$ cat config.mk
export PLATFORM = ihp-sg13g2
export DESIGN_NAME = passcode_serial_comparator
export DESIGN_NICKNAME = d
export VERILOG_FILES = /design/src/rtl/passcode_pkg.sv /design/src/rtl/passcode_shift_reg.sv /design/src/rtl/passcode_serial_comparator.sv
export SDC_FILE = /design/constraint.sdc
export NUM_CORES = 1
export LEC_CHECK = 0
export BUFFER_PORTS_ARGS = -buffer_cell sg13g2_buf_2
export CORE_UTILIZATION = 55
export DETAILED_ROUTE_END_ITERATION = 10
export PLACE_DENSITY = 0.81
export SYNTH_ARGS = -nofsm -noshare
export SYNTH_HDL_FRONTEND = slang
export SYNTH_SLANG_ARGS = --single-unit
$ cat constraint.sdc
create_clock -name Clk_In -period 1.4 [get_ports Clk_In]
set_input_delay 0.28 -clock Clk_In [delete_from_list [all_inputs] [get_ports Clk_In]]
set_output_delay 0.28 -clock Clk_In [all_outputs]
set_load 0.02 [all_outputs]
$ cat src/rtl/passcode_pkg.sv
// rtl/passcode_pkg.sv - FSM state encoding and PASS/FAIL codes shared with the decoder
package passcode_pkg;

    typedef enum logic [1:0] {
        IDLE  = 2'd0,
        SHIFT = 2'd1,
        DONE  = 2'd2
    } state_e;

    localparam logic [1:0] PASS_CODE = 2'b01;
    localparam logic [1:0] FAIL_CODE = 2'b10;

endpackage

$ cat src/rtl/passcode_shift_reg.sv
// rtl/passcode_shift_reg.sv - parallel-load, MSB-out left shifter
module passcode_shift_reg #(
    parameter int WIDTH = 16
) (
    input  logic             clk_i,
    input  logic             rst_i,
    input  logic             load_i,
    input  logic             shift_i,
    input  logic [WIDTH-1:0] data_i,
    output logic             msb_o
);

    logic [WIDTH-1:0] data_q;

    always_ff @(posedge clk_i or posedge rst_i) begin
        if (rst_i) begin
            data_q <= '0;
        end else if (load_i) begin
            data_q <= data_i;
        end else if (shift_i) begin
            data_q <= {data_q[WIDTH-2:0], 1'b0};
        end
    end

    assign msb_o = data_q[WIDTH-1];

endmodule

$ cat src/rtl/passcode_serial_comparator.sv
// rtl/passcode_serial_comparator.sv - serial MSB-first passcode/ID compare; lockout via PASSCODE_LOCKOUT_EN
module passcode_serial_comparator
    import passcode_pkg::*;
#(
    parameter int ID_WIDTH  = 16
`ifdef PASSCODE_LOCKOUT_EN
    ,
    parameter int MAX_FAILS = 3
`endif
) (
    input  logic                Clk_In,
    input  logic                Rst_In,
    input  logic                Start_In,
    input  logic [ID_WIDTH-1:0] Passcode_In,
    input  logic [ID_WIDTH-1:0] ID_Stored_In,
    output logic                Busy_Out,
    output logic                ID_MissMatch_Flag_Out,
    output logic                LastBitFlag_Out
`ifdef PASSCODE_LOCKOUT_EN
    ,
    output logic                Locked_Out
`endif
);

    localparam int CNT_W = $clog2(ID_WIDTH);

    state_e           state_q, state_d;
    logic [CNT_W-1:0] cnt_q, cnt_d;
    logic             mis_q, mis_d;
    logic             last_q, last_d;
    logic             load, shift;
    logic             code_msb, id_msb;
    logic             locked;

    passcode_shift_reg #(.WIDTH(ID_WIDTH)) u_code_sr (
        .clk_i   (Clk_In),
        .rst_i   (Rst_In),
        .load_i  (load),
        .shift_i (shift),
        .data_i  (Passcode_In),
        .msb_o   (code_msb)
    );

    passcode_shift_reg #(.WIDTH(ID_WIDTH)) u_id_sr (
        .clk_i   (Clk_In),
        .rst_i   (Rst_In),
        .load_i  (load),
        .shift_i (shift),
        .data_i  (ID_Stored_In),
        .msb_o   (id_msb)
    );

    always_ff @(posedge Clk_In or posedge Rst_In) begin
        if (Rst_In) begin
            state_q <= IDLE;
            cnt_q   <= '0;
            mis_q   <= 1'b0;
            last_q  <= 1'b0;
        end else begin
            state_q <= state_d;
            cnt_q   <= cnt_d;
            mis_q   <= mis_d;
            last_q  <= last_d;
        end
    end

    always_comb begin
        state_d = state_q;
        cnt_d   = cnt_q;
        mis_d   = mis_q;
        last_d  = last_q;
        load    = 1'b0;
        shift   = 1'b0;
        case (state_q)
            IDLE, DONE: begin
                if (Start_In && !locked) begin
                    load    = 1'b1;
                    cnt_d   = CNT_W'(ID_WIDTH - 1);
                    mis_d   = 1'b0;
                    last_d  = 1'b0;
                    state_d = SHIFT;
                end
            end
            SHIFT: begin
                shift = 1'b1;
                mis_d = mis_q | (code_msb ^ id_msb);
                // Leave SHIFT on bit 0 so the counter never wraps
                if (cnt_q == '0) begin
                    last_d  = 1'b1;
                    state_d = DONE;
                end else begin
                    cnt_d = cnt_q - 1'b1;
                end
            end
            default: state_d = IDLE;
        endcase
    end

`ifdef PASSCODE_LOCKOUT_EN
    localparam int FAIL_W = $clog2(MAX_FAILS + 1);

    logic [FAIL_W-1:0] fail_q, fail_d;

    always_ff @(posedge Clk_In or posedge Rst_In) begin
        if (Rst_In) begin
            fail_q <= '0;
        end else begin
            fail_q <= fail_d;
        end
    end

    // Fail count settles on the edge that enters DONE, using the final mismatch value
    always_comb begin
        fail_d = fail_q;
        if (state_q == SHIFT && cnt_q == '0) begin
            if (mis_d) begin
                if (fail_q != FAIL_W'(MAX_FAILS)) begin
                    fail_d = fail_q + 1'b1;
                end
            end else begin
                fail_d = '0;
            end
        end
    end

    assign locked     = (fail_q == FAIL_W'(MAX_FAILS));
    assign Locked_Out = locked;
`else
    assign locked = 1'b0;
`endif

    assign Busy_Out              = (state_q == SHIFT);
    assign ID_MissMatch_Flag_Out = mis_q;
    assign LastBitFlag_Out       = last_q;

endmodule

==> impl_metrics.yaml, run 1 <==
timing:
  hold_slack_ns: 0.228
  tns_ns: 0
  finalHoldViolCount: 0
  rsz0062_at_grt: "false"
  fin_crit_ns: 1.21
  slew_headroom_pct: 87.4
  drv_fanout: 0
  clock_skew_ns: 0.00416
  tightest_slew_ns: 0.317
  final-max-slew-violation-count: 0
  max_freq_mhz: 827
  fin_crit_sh_pct: 86.3
  final-setup-viol-count: 0
setup_path:
  cp-start-kind: "register"
  crit_family: "buffers and inverters"
  required_ns: 1.12
  cp_max_fo: 8
  timing.critical_path.buf_inv: 3
  cp_slowest_cell: "dfrbpq_1"
  path_class: "reg -> out"
  cp-end-kind: "output pin"
  cp_common_cell: "buf_2"
  critPathArrivalTime_ns: 0.93
  cpPeakStageDelay_ns: 0.19
  crit_chain: "nand2b_2 -> inv_4 -> buf_2 -> buf_2"
drt:
  vias: 1270
  wl_metal3_mm: 2.29
  wl_per_cell_um: 28.3
  wirelength_mm: 5.69
  drtIter0Drc: 53
  avgViaCountPerCell: 6.32
  firstDrtPassIters: 5
  drc: 0
  ant_nets: 0
  wl_metal4_um: 150
  wl_metal2_mm: 3.25
synthesis:
  avgSynthCellArea_um2: 23.8
  synth.area.top_cells: "dfrbpq_1, mux2_1, a22oi_1, buf_8, buf_2"
  synth_top_area_share_pct: 56.8
  yosysSeqAreaShare_pct: 56.8
  synthCells: 145
  syn_area_um2: 3450
  yosysWarnings: 1
  syn_nets: 180
  synth_seq_cells: 40
  synth_area_leader_cell: "dfrbpq_1"
  synth.distinct_cells: 19
finish:
  area_growth_pct: 15.0
  nets: 238
  antennaDiodeCount: 0
  layout-drive-gt1-share_pct: 27.4
  fin_area_um2: 3970
  final_cells: 201
  fillers: 278
clock_tree:
  numCtsBuffers: 9
  clock_latency_ns: 0.22
  cts_buffer_depth: 2
  post-cts-setup-buffer-count: 0
  cts_resized: 0
  htreeDepth: 3
  hold_buffers: 0
  cts-root-buf: "buf_4"
  clkSinkCount: 40
  clk_pin_slew_worst_paths_ns: 0.04
  cts_tree: "done"
hold_path:
  hold_path_class: "in -> reg"
floorplan:
  rows: 20
  die_x_um: 114
  die_h_um: 114
  pin_count: 38
  taps: 0
  initial_utilization_pct: 58.0
  design.core.area_um2: 5950
  die_area_um2: 13000
grt:
  grt_pass1_vias: 1404
  grt_pass1_wl_mm: 9.13
  overflow: 0
  grt_max_degree: 9
  grt_use_total_pct: 6.64
  antenna_found_initial: 0
placed_design:
  io_buffers: 37
  place_inst: 192
  place_congestion: 0.508
  place_area_um2: 3840
  dp_hpwl_mm: 4.42
power_and_ir_drop:
  p_leak_nw: 151
  switchingPower_w: 0.000965
  p_per_area_nw_per_um2: 1090
  p_int_w: 0.00334
  power_frac_seq_pct: 57.7
  switching_share_pct: 22.4
  combPwrFrac_pct: 31.3
  power_frac_clock_pct: 10.9
  ir_worst_vdd_v: 0.00712
status:
  outcome: "finished, final reports clean"
run:
  drv_cap: 0
[sequential cells by signal, summed over array words and instances, names as in the netlist]
register	flops
cnt_q	4
ID_MissMatch_Flag_Out	1
u_code_sr.data_q	16
state_q	2
LastBitFlag_Out	1
u_id_sr.data_q	16
[area by class of cell]
| cell class | instances | area [µm²] | share of cell area [%] |
|---|---|---|---|
| Clock buffer | 9 | 131 | 3.29 |
| Inverter | 5 | 32.7 | 0.823 |
| Multi-Input combinational cell | 92 | 1350 | 34.1 |
| Sequential cell | 40 | 1960 | 49.4 |
| Timing Repair Buffer | 55 | 494 | 12.4 |
[through the flow]
step | total power [W] | utilization, % | worst slack [ns]
finish | 0.00431 | 66.7 | 0.191
global route | 0.00454 | 66.7 | 0.0950
CTS | 0.00433 | 66.7 | 0.170
detailed placement | 0.00384 | 64.5 | 0.348
global placement | 0.00375 | 64.5 | 0.407
floorplan | 0.00358 | - | 0.216
[kinds of logic (layout without fill, tap and decap cells)]
| group | count (synthesis) | count (layout) | share of synthesized area, % |
|---|---|---|---|
| buffers and inverters | 13 | 69 | 4.05 |
| multiplexers | 55 | 55 | 28.9 |
| flip-flops | 40 | 40 | 56.8 |
| AO/OA/AOI/OAI | 13 | 13 | 3.73 |
| XOR/XNOR | 3 | 3 | 1.26 |
| AND/OR/NAND/NOR | 21 | 21 | 5.26 |
[cells in the mapped netlist, drive strengths merged]
library cell / count
mux2: 55
dfrbpq: 40
buf: 8
a22oi: 6
inv: 5
nand2: 5
nand3: 5
nor2: 5
o21ai: 5
nand2b: 3
a21oi: 2
nor4: 2
xor2: 2
nor2b: 1
xnor2: 1
[worst register-to-register path, delay by kind of cell, from the launching register on]
kind | cells | stage delay, ns
AO/OA/AOI/OAI | 2 | 0.18
flip-flops | 1 | 0.19
buffers and inverters | 3 | 0.39
AND/OR/NAND/NOR | 1 | 0.18
[cell usage in the layout, fill, tap and decap left out, types with 2 or more instances in the layout]
master	count
o21ai_1	5
nor4_1	2
buf_4	9
buf_2	43
inv_1	4
nor2_1	5
nand3_1	5
buf_1	11
nand2b_1	2
nand2_1	5
a22oi_1	6
xor2_1	2
dfrbpq_1	40
a21oi_1	2
mux2_1	55
[power groups by stage]
| stage | combinational, W | sequential, W | clock [W] |
|---|---|---|---|
| after CTS | 0.00136 | 0.00249 | 0.000485 |
| final | 0.00135 | 0.00249 | 0.000470 |
| after floorplan | 0.00114 | 0.00244 | 0 |
| after global routing | 0.00148 | 0.00253 | 0.000527 |
| after global placement | 0.00127 | 0.00248 | 0 |
| after detailed placement | 0.00134 | 0.00251 | 0 |
[final timing paths]
kind                                                        end                             from  slack [ns]  depth (start not counted)
worst max-delay path                                   Busy_Out           state_q[1]$_DFFE_PP0P_        0.19                          4
worst min-delay path            u_code_sr.data_q[0]$_DFFE_PP0P_                   Passcode_In[0]        0.23                          3
worst max register to register             cnt_q[1]$_DFFE_PP0P_           state_q[1]$_DFFE_PP0P_        0.34                          6
worst min register to register  u_code_sr.data_q[0]$_DFFE_PP0P_  u_code_sr.data_q[0]$_DFFE_PP0P_        0.29                          2
max in group asynchronous           LastBitFlag_Out$_DFFE_PP0P_                           Rst_In        0.67                          4
min in group asynchronous         u_id_sr.data_q[4]$_DFFE_PP0P_                           Rst_In        0.43                          2
[layer usage]
metal / track usage, % / up-vias / share of wire (%)
Metal1: - / 670 / -
Metal3: 9.21 / 29 / 40
Metal2: 18.5 / 571 / 57
Metal4: 0 / 0 / 2.6
Metal5: 0 / - / 0
Note: power is estimated with default switching activity, not from simulation.
==> run 2, diff against run 1 <==
--- a/config.mk
+++ b/config.mk
@@ -5,6 +5,7 @@
 export SDC_FILE = /design/constraint.sdc
 export NUM_CORES = 1
 export LEC_CHECK = 0
+export ABC_AREA = 1
 export BUFFER_PORTS_ARGS = -buffer_cell sg13g2_buf_2
 export CORE_UTILIZATION = 55
 export DETAILED_ROUTE_END_ITERATION = 10
==> run 2 against run 1 <==
Compared with the run above: sequential cell count stayed put; global-route usage shrank 0.13 points; die area grew 0.30%; clock skew is 0.0018 ns higher; combinational power fell by 4%; register-to-register slack better by 0.03 ns; power down 0.86%; non-clock buffer count up 5; clock-buffer cell count unchanged; highest routed layer unchanged; critical path type unchanged; synthesized cell count is 50% higher; first-iteration DRC count is 40% higher; hold slack lost 0.019 ns.
==> impl_metrics.yaml, run 2 <==
power_and_ir_drop:
  p_per_area_nw_per_um2: 1090
  p_leak_nw: 148
  total_power_w: 0.00427
  ir_worst_vdd_v: 0.00916
floorplan:
  design.core.area_um2: 5950
  die_h_um: 114
  die_area_um2: 13100
  die_x_um: 114
  pin_count: 38
  taps: 0
  rows: 20
  initial_utilization_pct: 58.2
setup_path:
  crit_family: "buffers and inverters"
  required_ns: 1.12
  cp-start-kind: "register"
  path_class: "reg -> out"
  timing.critical_path.buf_inv: 3
  crit_chain: "inv_1 -> nand2_2 -> inv_2 -> buf_2"
  cpPeakStageDelay_ns: 0.19
  cp_max_fo: 8
  critPathArrivalTime_ns: 0.85
  cp-end-kind: "output pin"
  cp_slowest_cell: "dfrbpq_1"
synthesis:
  synthCells: 218
  synth_area_leader_cell: "dfrbpq_1"
  avgSynthCellArea_um2: 15.9
  synth.distinct_cells: 16
  yosysSeqAreaShare_pct: 56.5
  syn_nets: 253
  synth_flop_cell: "dfrbpq_1"
  synth_seq_cells: 40
  synth_most_common_cell: "o21ai_1"
  ys_top_cells_by_count: "o21ai_1, dfrbpq_1, inv_1, nand2_1, nand3_1"
  syn_area_um2: 3470
  synth_top_area_share_pct: 56.5
  synth_comb_area_leader: "compound AO/OA/AOI/OAI gates"
  synth.area.mux_share_pct: 0
  synthSimpleGateAreaFrac_pct: 11.5
  synth.area.top_cells: "dfrbpq_1, o21ai_1, inv_1, nand2_1, nand3_1"
  synth_compound_area_share_pct: 20.6
  synth_xor_area_share_pct: 0.419
  yosysWarnings: 1
clock_tree:
  clock_latency_ns: 0.22
  clkSinkCount: 40
  cts-root-buf: "buf_4"
  cts_buffer_depth: 2
  post-cts-setup-buffer-count: 0
  hold_buffers: 0
  cts_resized: 0
  numCtsBuffers: 9
  htreeDepth: 3
  cts_tree: "done"
  clk_pin_slew_worst_paths_ns: 0.04
placed_design:
  io_buffers: 37
  dp_hpwl_mm: 4.45
  place_congestion: 0.484
grt:
  antenna_found_initial: 0
  grt_use_total_pct: 6.50
  grt_pass1_vias: 1652
  grt_max_degree: 9
  grt_pass1_wl_mm: 9.48
  overflow: 0
timing:
  final-max-slew-violation-count: 0
  tightest_slew_ns: 0.229
  drv_fanout: 0
  rsz0062_at_grt: "false"
  final-setup-viol-count: 0
  max_freq_mhz: 889
  finalHoldViolCount: 0
  slew_headroom_pct: 90.9
  clock_skew_ns: 0.00598
  fin_crit_ns: 1.13
  tns_ns: 0
  fin_crit_sh_pct: 80.4
drt:
  ant_nets: 0
  wl_per_cell_um: 20.7
  wirelength_mm: 5.69
  drtIter0Drc: 74
  drc: 0
  avgViaCountPerCell: 5.66
  firstDrtPassIters: 4
  vias: 1556
finish:
  postLayoutCoreUtil_pct: 66.0
  layout_commonest_cell: "o21ai_1"
  antennaDiodeCount: 0
  nets: 312
  area_growth_pct: 13.4
  layout-drive-gt1-share_pct: 19.3
  mostFrequentLayoutCells: "o21ai_1, dfrbpq_1, buf_2"
  top_regs: "u_code_sr.data_q x16, u_id_sr.data_q x16, cnt_q x4"
  fillers: 300
status:
  outcome: "finished, final reports clean"
run:
  drv_cap: 0
hold_path:
  hold_path_class: "in -> reg"
run 2: area by class of cell:
class	count	area [µm²]	area share (%)
repair buffers	60	503	12.8
inverters	38	210	5.36
clock buffers	9	131	3.32
flip-flops and latches	40	1960	49.9
multi-input cells	128	1130	28.7
run 2: where the power goes:
group | total (W) | switching (W) | internal, W
combinational | 0.00130 | 0.000843 | 0.000457
clock | 0.000472 | 0.000237 | 0.000235
sequential | 0.00250 | 0.000143 | 0.00235
total | 0.00427 | 0.00122 | 0.00305
run 2: cells by family (layout without fill, tap and decap cells):
kind of cell    Yosys count  count (layout)
compound gates           78              78
buf+inv                  50             107
simple gates             49              49
flops                    40              40
xor+xnor                  1               1
run 2: per-layer routing:
layer | global-route usage, % | wire [µm] | vias to the layer above
Metal4 | 0 | 47 | 0
Metal3 | 10.6 | 2620 | 8
Metal5 | 0 | 0 | -
Metal2 | 16.1 | 3020 | 693
Metal1 | - | - | 855
run 2: worst register-to-register path, delay by kind of cell, from the launching register on:
family,cells,stage delay [ns]
buf+inv,3,0.34
compound gates,3,0.23
simple gates,1,0.13
flops,1,0.19
run 2: final timing paths:
kind	from	endpoint	slack (ns)	cells past startpoint
hold reg to reg	cnt_q[3]$_DFFE_PP0P_	cnt_q[3]$_DFFE_PP0P_	0.30	2
setup / recovery	state_q[1]$_DFFE_PP0P_	Busy_Out	0.27	4
setup reg to reg	state_q[1]$_DFFE_PP0P_	u_id_sr.data_q[5]$_DFFE_PP0P_	0.37	7
min in group asynchronous	Rst_In	u_id_sr.data_q[8]$_DFFE_PP0P_	0.40	2
hold / removal	Start_In	state_q[1]$_DFFE_PP0P_	0.21	2
max in group asynchronous	Rst_In	state_q[0]$_DFFE_PP0P_	0.70	3
run 2: per-stage QoR:
| step | hold WS [ns] | setup slack (ns) | area (µm²) | instances |
|---|---|---|---|---|
| finish | 0.210 | 0.275 | 3930 | 275 |
| global route | 0.201 | 0.188 | 3930 | 275 |
| CTS | 0.204 | 0.259 | 3930 | 275 |
| detailed placement | 0.292 | 0.333 | 3800 | 266 |
| global placement | 0.285 | 0.378 | 3800 | 266 |
| floorplan | 0.270 | 0.216 | 3470 | 218 |
==> run 3, diff against run 2 <==
--- a/config.mk
+++ b/config.mk
@@ -7,9 +7,9 @@
 export LEC_CHECK = 0
 export ABC_AREA = 1
 export BUFFER_PORTS_ARGS = -buffer_cell sg13g2_buf_2
-export CORE_UTILIZATION = 55
+export CORE_UTILIZATION = 50
 export DETAILED_ROUTE_END_ITERATION = 10
-export PLACE_DENSITY = 0.81
+export PLACE_DENSITY = 0.77
 export SYNTH_ARGS = -nofsm -noshare
 export SYNTH_HDL_FRONTEND = slang
 export SYNTH_SLANG_ARGS = --single-unit
==> constraint.sdc (replaced) <==
create_clock -name Clk_In -period 1 [get_ports Clk_In]
set_input_delay 0.2 -clock Clk_In [delete_from_list [all_inputs] [get_ports Clk_In]]
set_output_delay 0.2 -clock Clk_In [all_outputs]
set_load 0.02 [all_outputs]
==> run 3 against run 2 <==
Compared with the run above: largest power group unchanged; critical path type unchanged; non-clock buffer count rose by 5; sequential power rose by 40%; clock skew fell by 0.0017 ns; largest cell class unchanged; clock-buffer cell count did not move; hold slack got worse by 0.072 ns; setup slack got worse by 0.23 ns; critical path depth did not move; combinational power rose by 45%; cell area rose by 2.1%; utilization fell by 4.8 points.
==> impl_metrics.yaml, run 3 (synthesis results as in run 2) <==
setup_path:
  critPathArrivalTime_ns: 0.75
  cpPeakStageDelay_ns: 0.20
  cp-start-kind: "register"
  crit_family: "buffers and inverters"
  cp_slowest_cell: "dfrbpq_1"
  path_class: "reg -> out"
  cp-end-kind: "output pin"
  required_ns: 0.80
  cp_max_fo: 6
  timing.critical_path.buf_inv: 3
  crit_chain: "inv_1 -> nand2_2 -> inv_4 -> buf_2"
floorplan:
  die_h_um: 118
  rows: 21
  initial_utilization_pct: 52.9
  design.core.area_um2: 6550
  die_area_um2: 14000
  pin_count: 38
  die_x_um: 118
  taps: 0
timing:
  max_freq_mhz: 1050
  fin_crit_ns: 0.950
  tightest_slew_ns: 0.204
  drv_fanout: 0
  finalHoldViolCount: 0
  fin_crit_sh_pct: 95.0
  slew_headroom_pct: 91.9
  final-max-slew-violation-count: 0
  hold_slack_ns: 0.138
  tns_ns: 0
  final-setup-viol-count: 0
  clock_skew_ns: 0.00429
clock_tree:
  numCtsBuffers: 9
  cts_tree: "done"
  htreeDepth: 3
  cts_buffer_depth: 2
  cts-root-buf: "buf_4"
  clkSinkCount: 40
  clock_latency_ns: 0.22
  clk_pin_slew_worst_paths_ns: 0.04
grt:
  grt_use_total_pct: 6.12
  overflow: 0
  grt_pass1_wl_mm: 9.50
  grt_pass1_vias: 1623
  antenna_found_initial: 0
  grt_max_degree: 9
drt:
  avgViaCountPerCell: 5.58
  wirelength_mm: 5.78
  ant_nets: 0
  wl_per_cell_um: 20.7
  wl_metal4_um: 76
  wl_metal3_mm: 2.53
  wl_metal2_mm: 3.18
  drc: 0
  drtIter0Drc: 99
  firstDrtPassIters: 4
  vias: 1562
finish:
  top_regs: "u_code_sr.data_q x16, u_id_sr.data_q x16, cnt_q x4"
  area_growth_pct: 15.8
  antennaDiodeCount: 0
  layout-drive-gt1-share_pct: 21.8
  layout_commonest_cell: "o21ai_1"
  final_cells: 280
  nets: 317
  mostFrequentLayoutCells: "o21ai_1, dfrbpq_1, buf_2"
  postLayoutCoreUtil_pct: 61.2
hold_path:
  hold_path_class: "in -> reg"
placed_design:
  place_congestion: 0.485
  place_inst: 268
  dp_hpwl_mm: 4.49
  io_buffers: 37
status:
  outcome: "finished, final reports clean"
power_and_ir_drop:
  p_leak_nw: 181
  total_power_w: 0.00606
  p_per_area_nw_per_um2: 1510
  ir_worst_vdd_v: 0.0132
run:
  drv_cap: 0
## run 3: final timing paths
path                                                  end              startpoint  depth (start not counted)  slack [ns]
setup / recovery                                 Busy_Out  state_q[1]$_DFFE_PP0P_                          4        0.05
hold / removal                     state_q[1]$_DFFE_PP0P_                Start_In                          2        0.14
setup reg to reg           u_id_sr.data_q[10]$_DFFE_PP0P_  state_q[1]$_DFFE_PP0P_                          6        0.06
hold reg to reg                      cnt_q[3]$_DFFE_PP0P_    cnt_q[3]$_DFFE_PP0P_                          2        0.30
max in group asynchronous  u_id_sr.data_q[10]$_DFFE_PP0P_                  Rst_In                          3        0.52
min in group asynchronous  u_id_sr.data_q[15]$_DFFE_PP0P_                  Rst_In                          3        0.38
## run 3: per-layer routing
layer	vias to the layer above	track usage [%]	part of all wire (%)
Metal1	872	-	-
Metal2	669	16.1	55
Metal3	21	9.22	44
Metal4	0	0	1.3
Metal5	-	0	0
## run 3: cell type report
type	instances	area (µm²)
flip-flops and latches	40	1960
inverters	38	216
multi-input cells	128	1130
fillers	357	2540
clock buffers	9	131
repair buffers	65	579
## run 3: repair_timing
item                                    4_1_cts  5_1_grt
resized for setup                             0        3
hold buffers                                  0        0
endpoints found under the setup margin        0        2
setup buffers                                 0        3
## run 3: worst register-to-register path, stage by stage (launching register included)
cell and delay [ns]:
dfrbpq_1 0.21, inv_1 0.05, nand2_2 0.08, buf_1 0.10, nand2_2 0.10, buf_1 0.16
o21ai_1 0.11
## run 3: power breakdown
| part | total [W] | internal (W) | switching (W) |
|---|---|---|---|
| clock | 0.000667 | 0.000329 | 0.000337 |
| sequential | 0.00350 | 0.00330 | 0.000203 |
| combinational | 0.00189 | 0.000715 | 0.00118 |
| total | 0.00606 | 0.00434 | 0.00172 |
## run 3: through the flow
step / setup slack [ns] / cell area, µm²
detailed placement: 0.0660 / 3850
global placement: 0.0938 / 3850
CTS: 0.00540 / 3980
global route: -0.0169 / 4010
floorplan: 0.239 / 3470
finish: 0.0496 / 4010
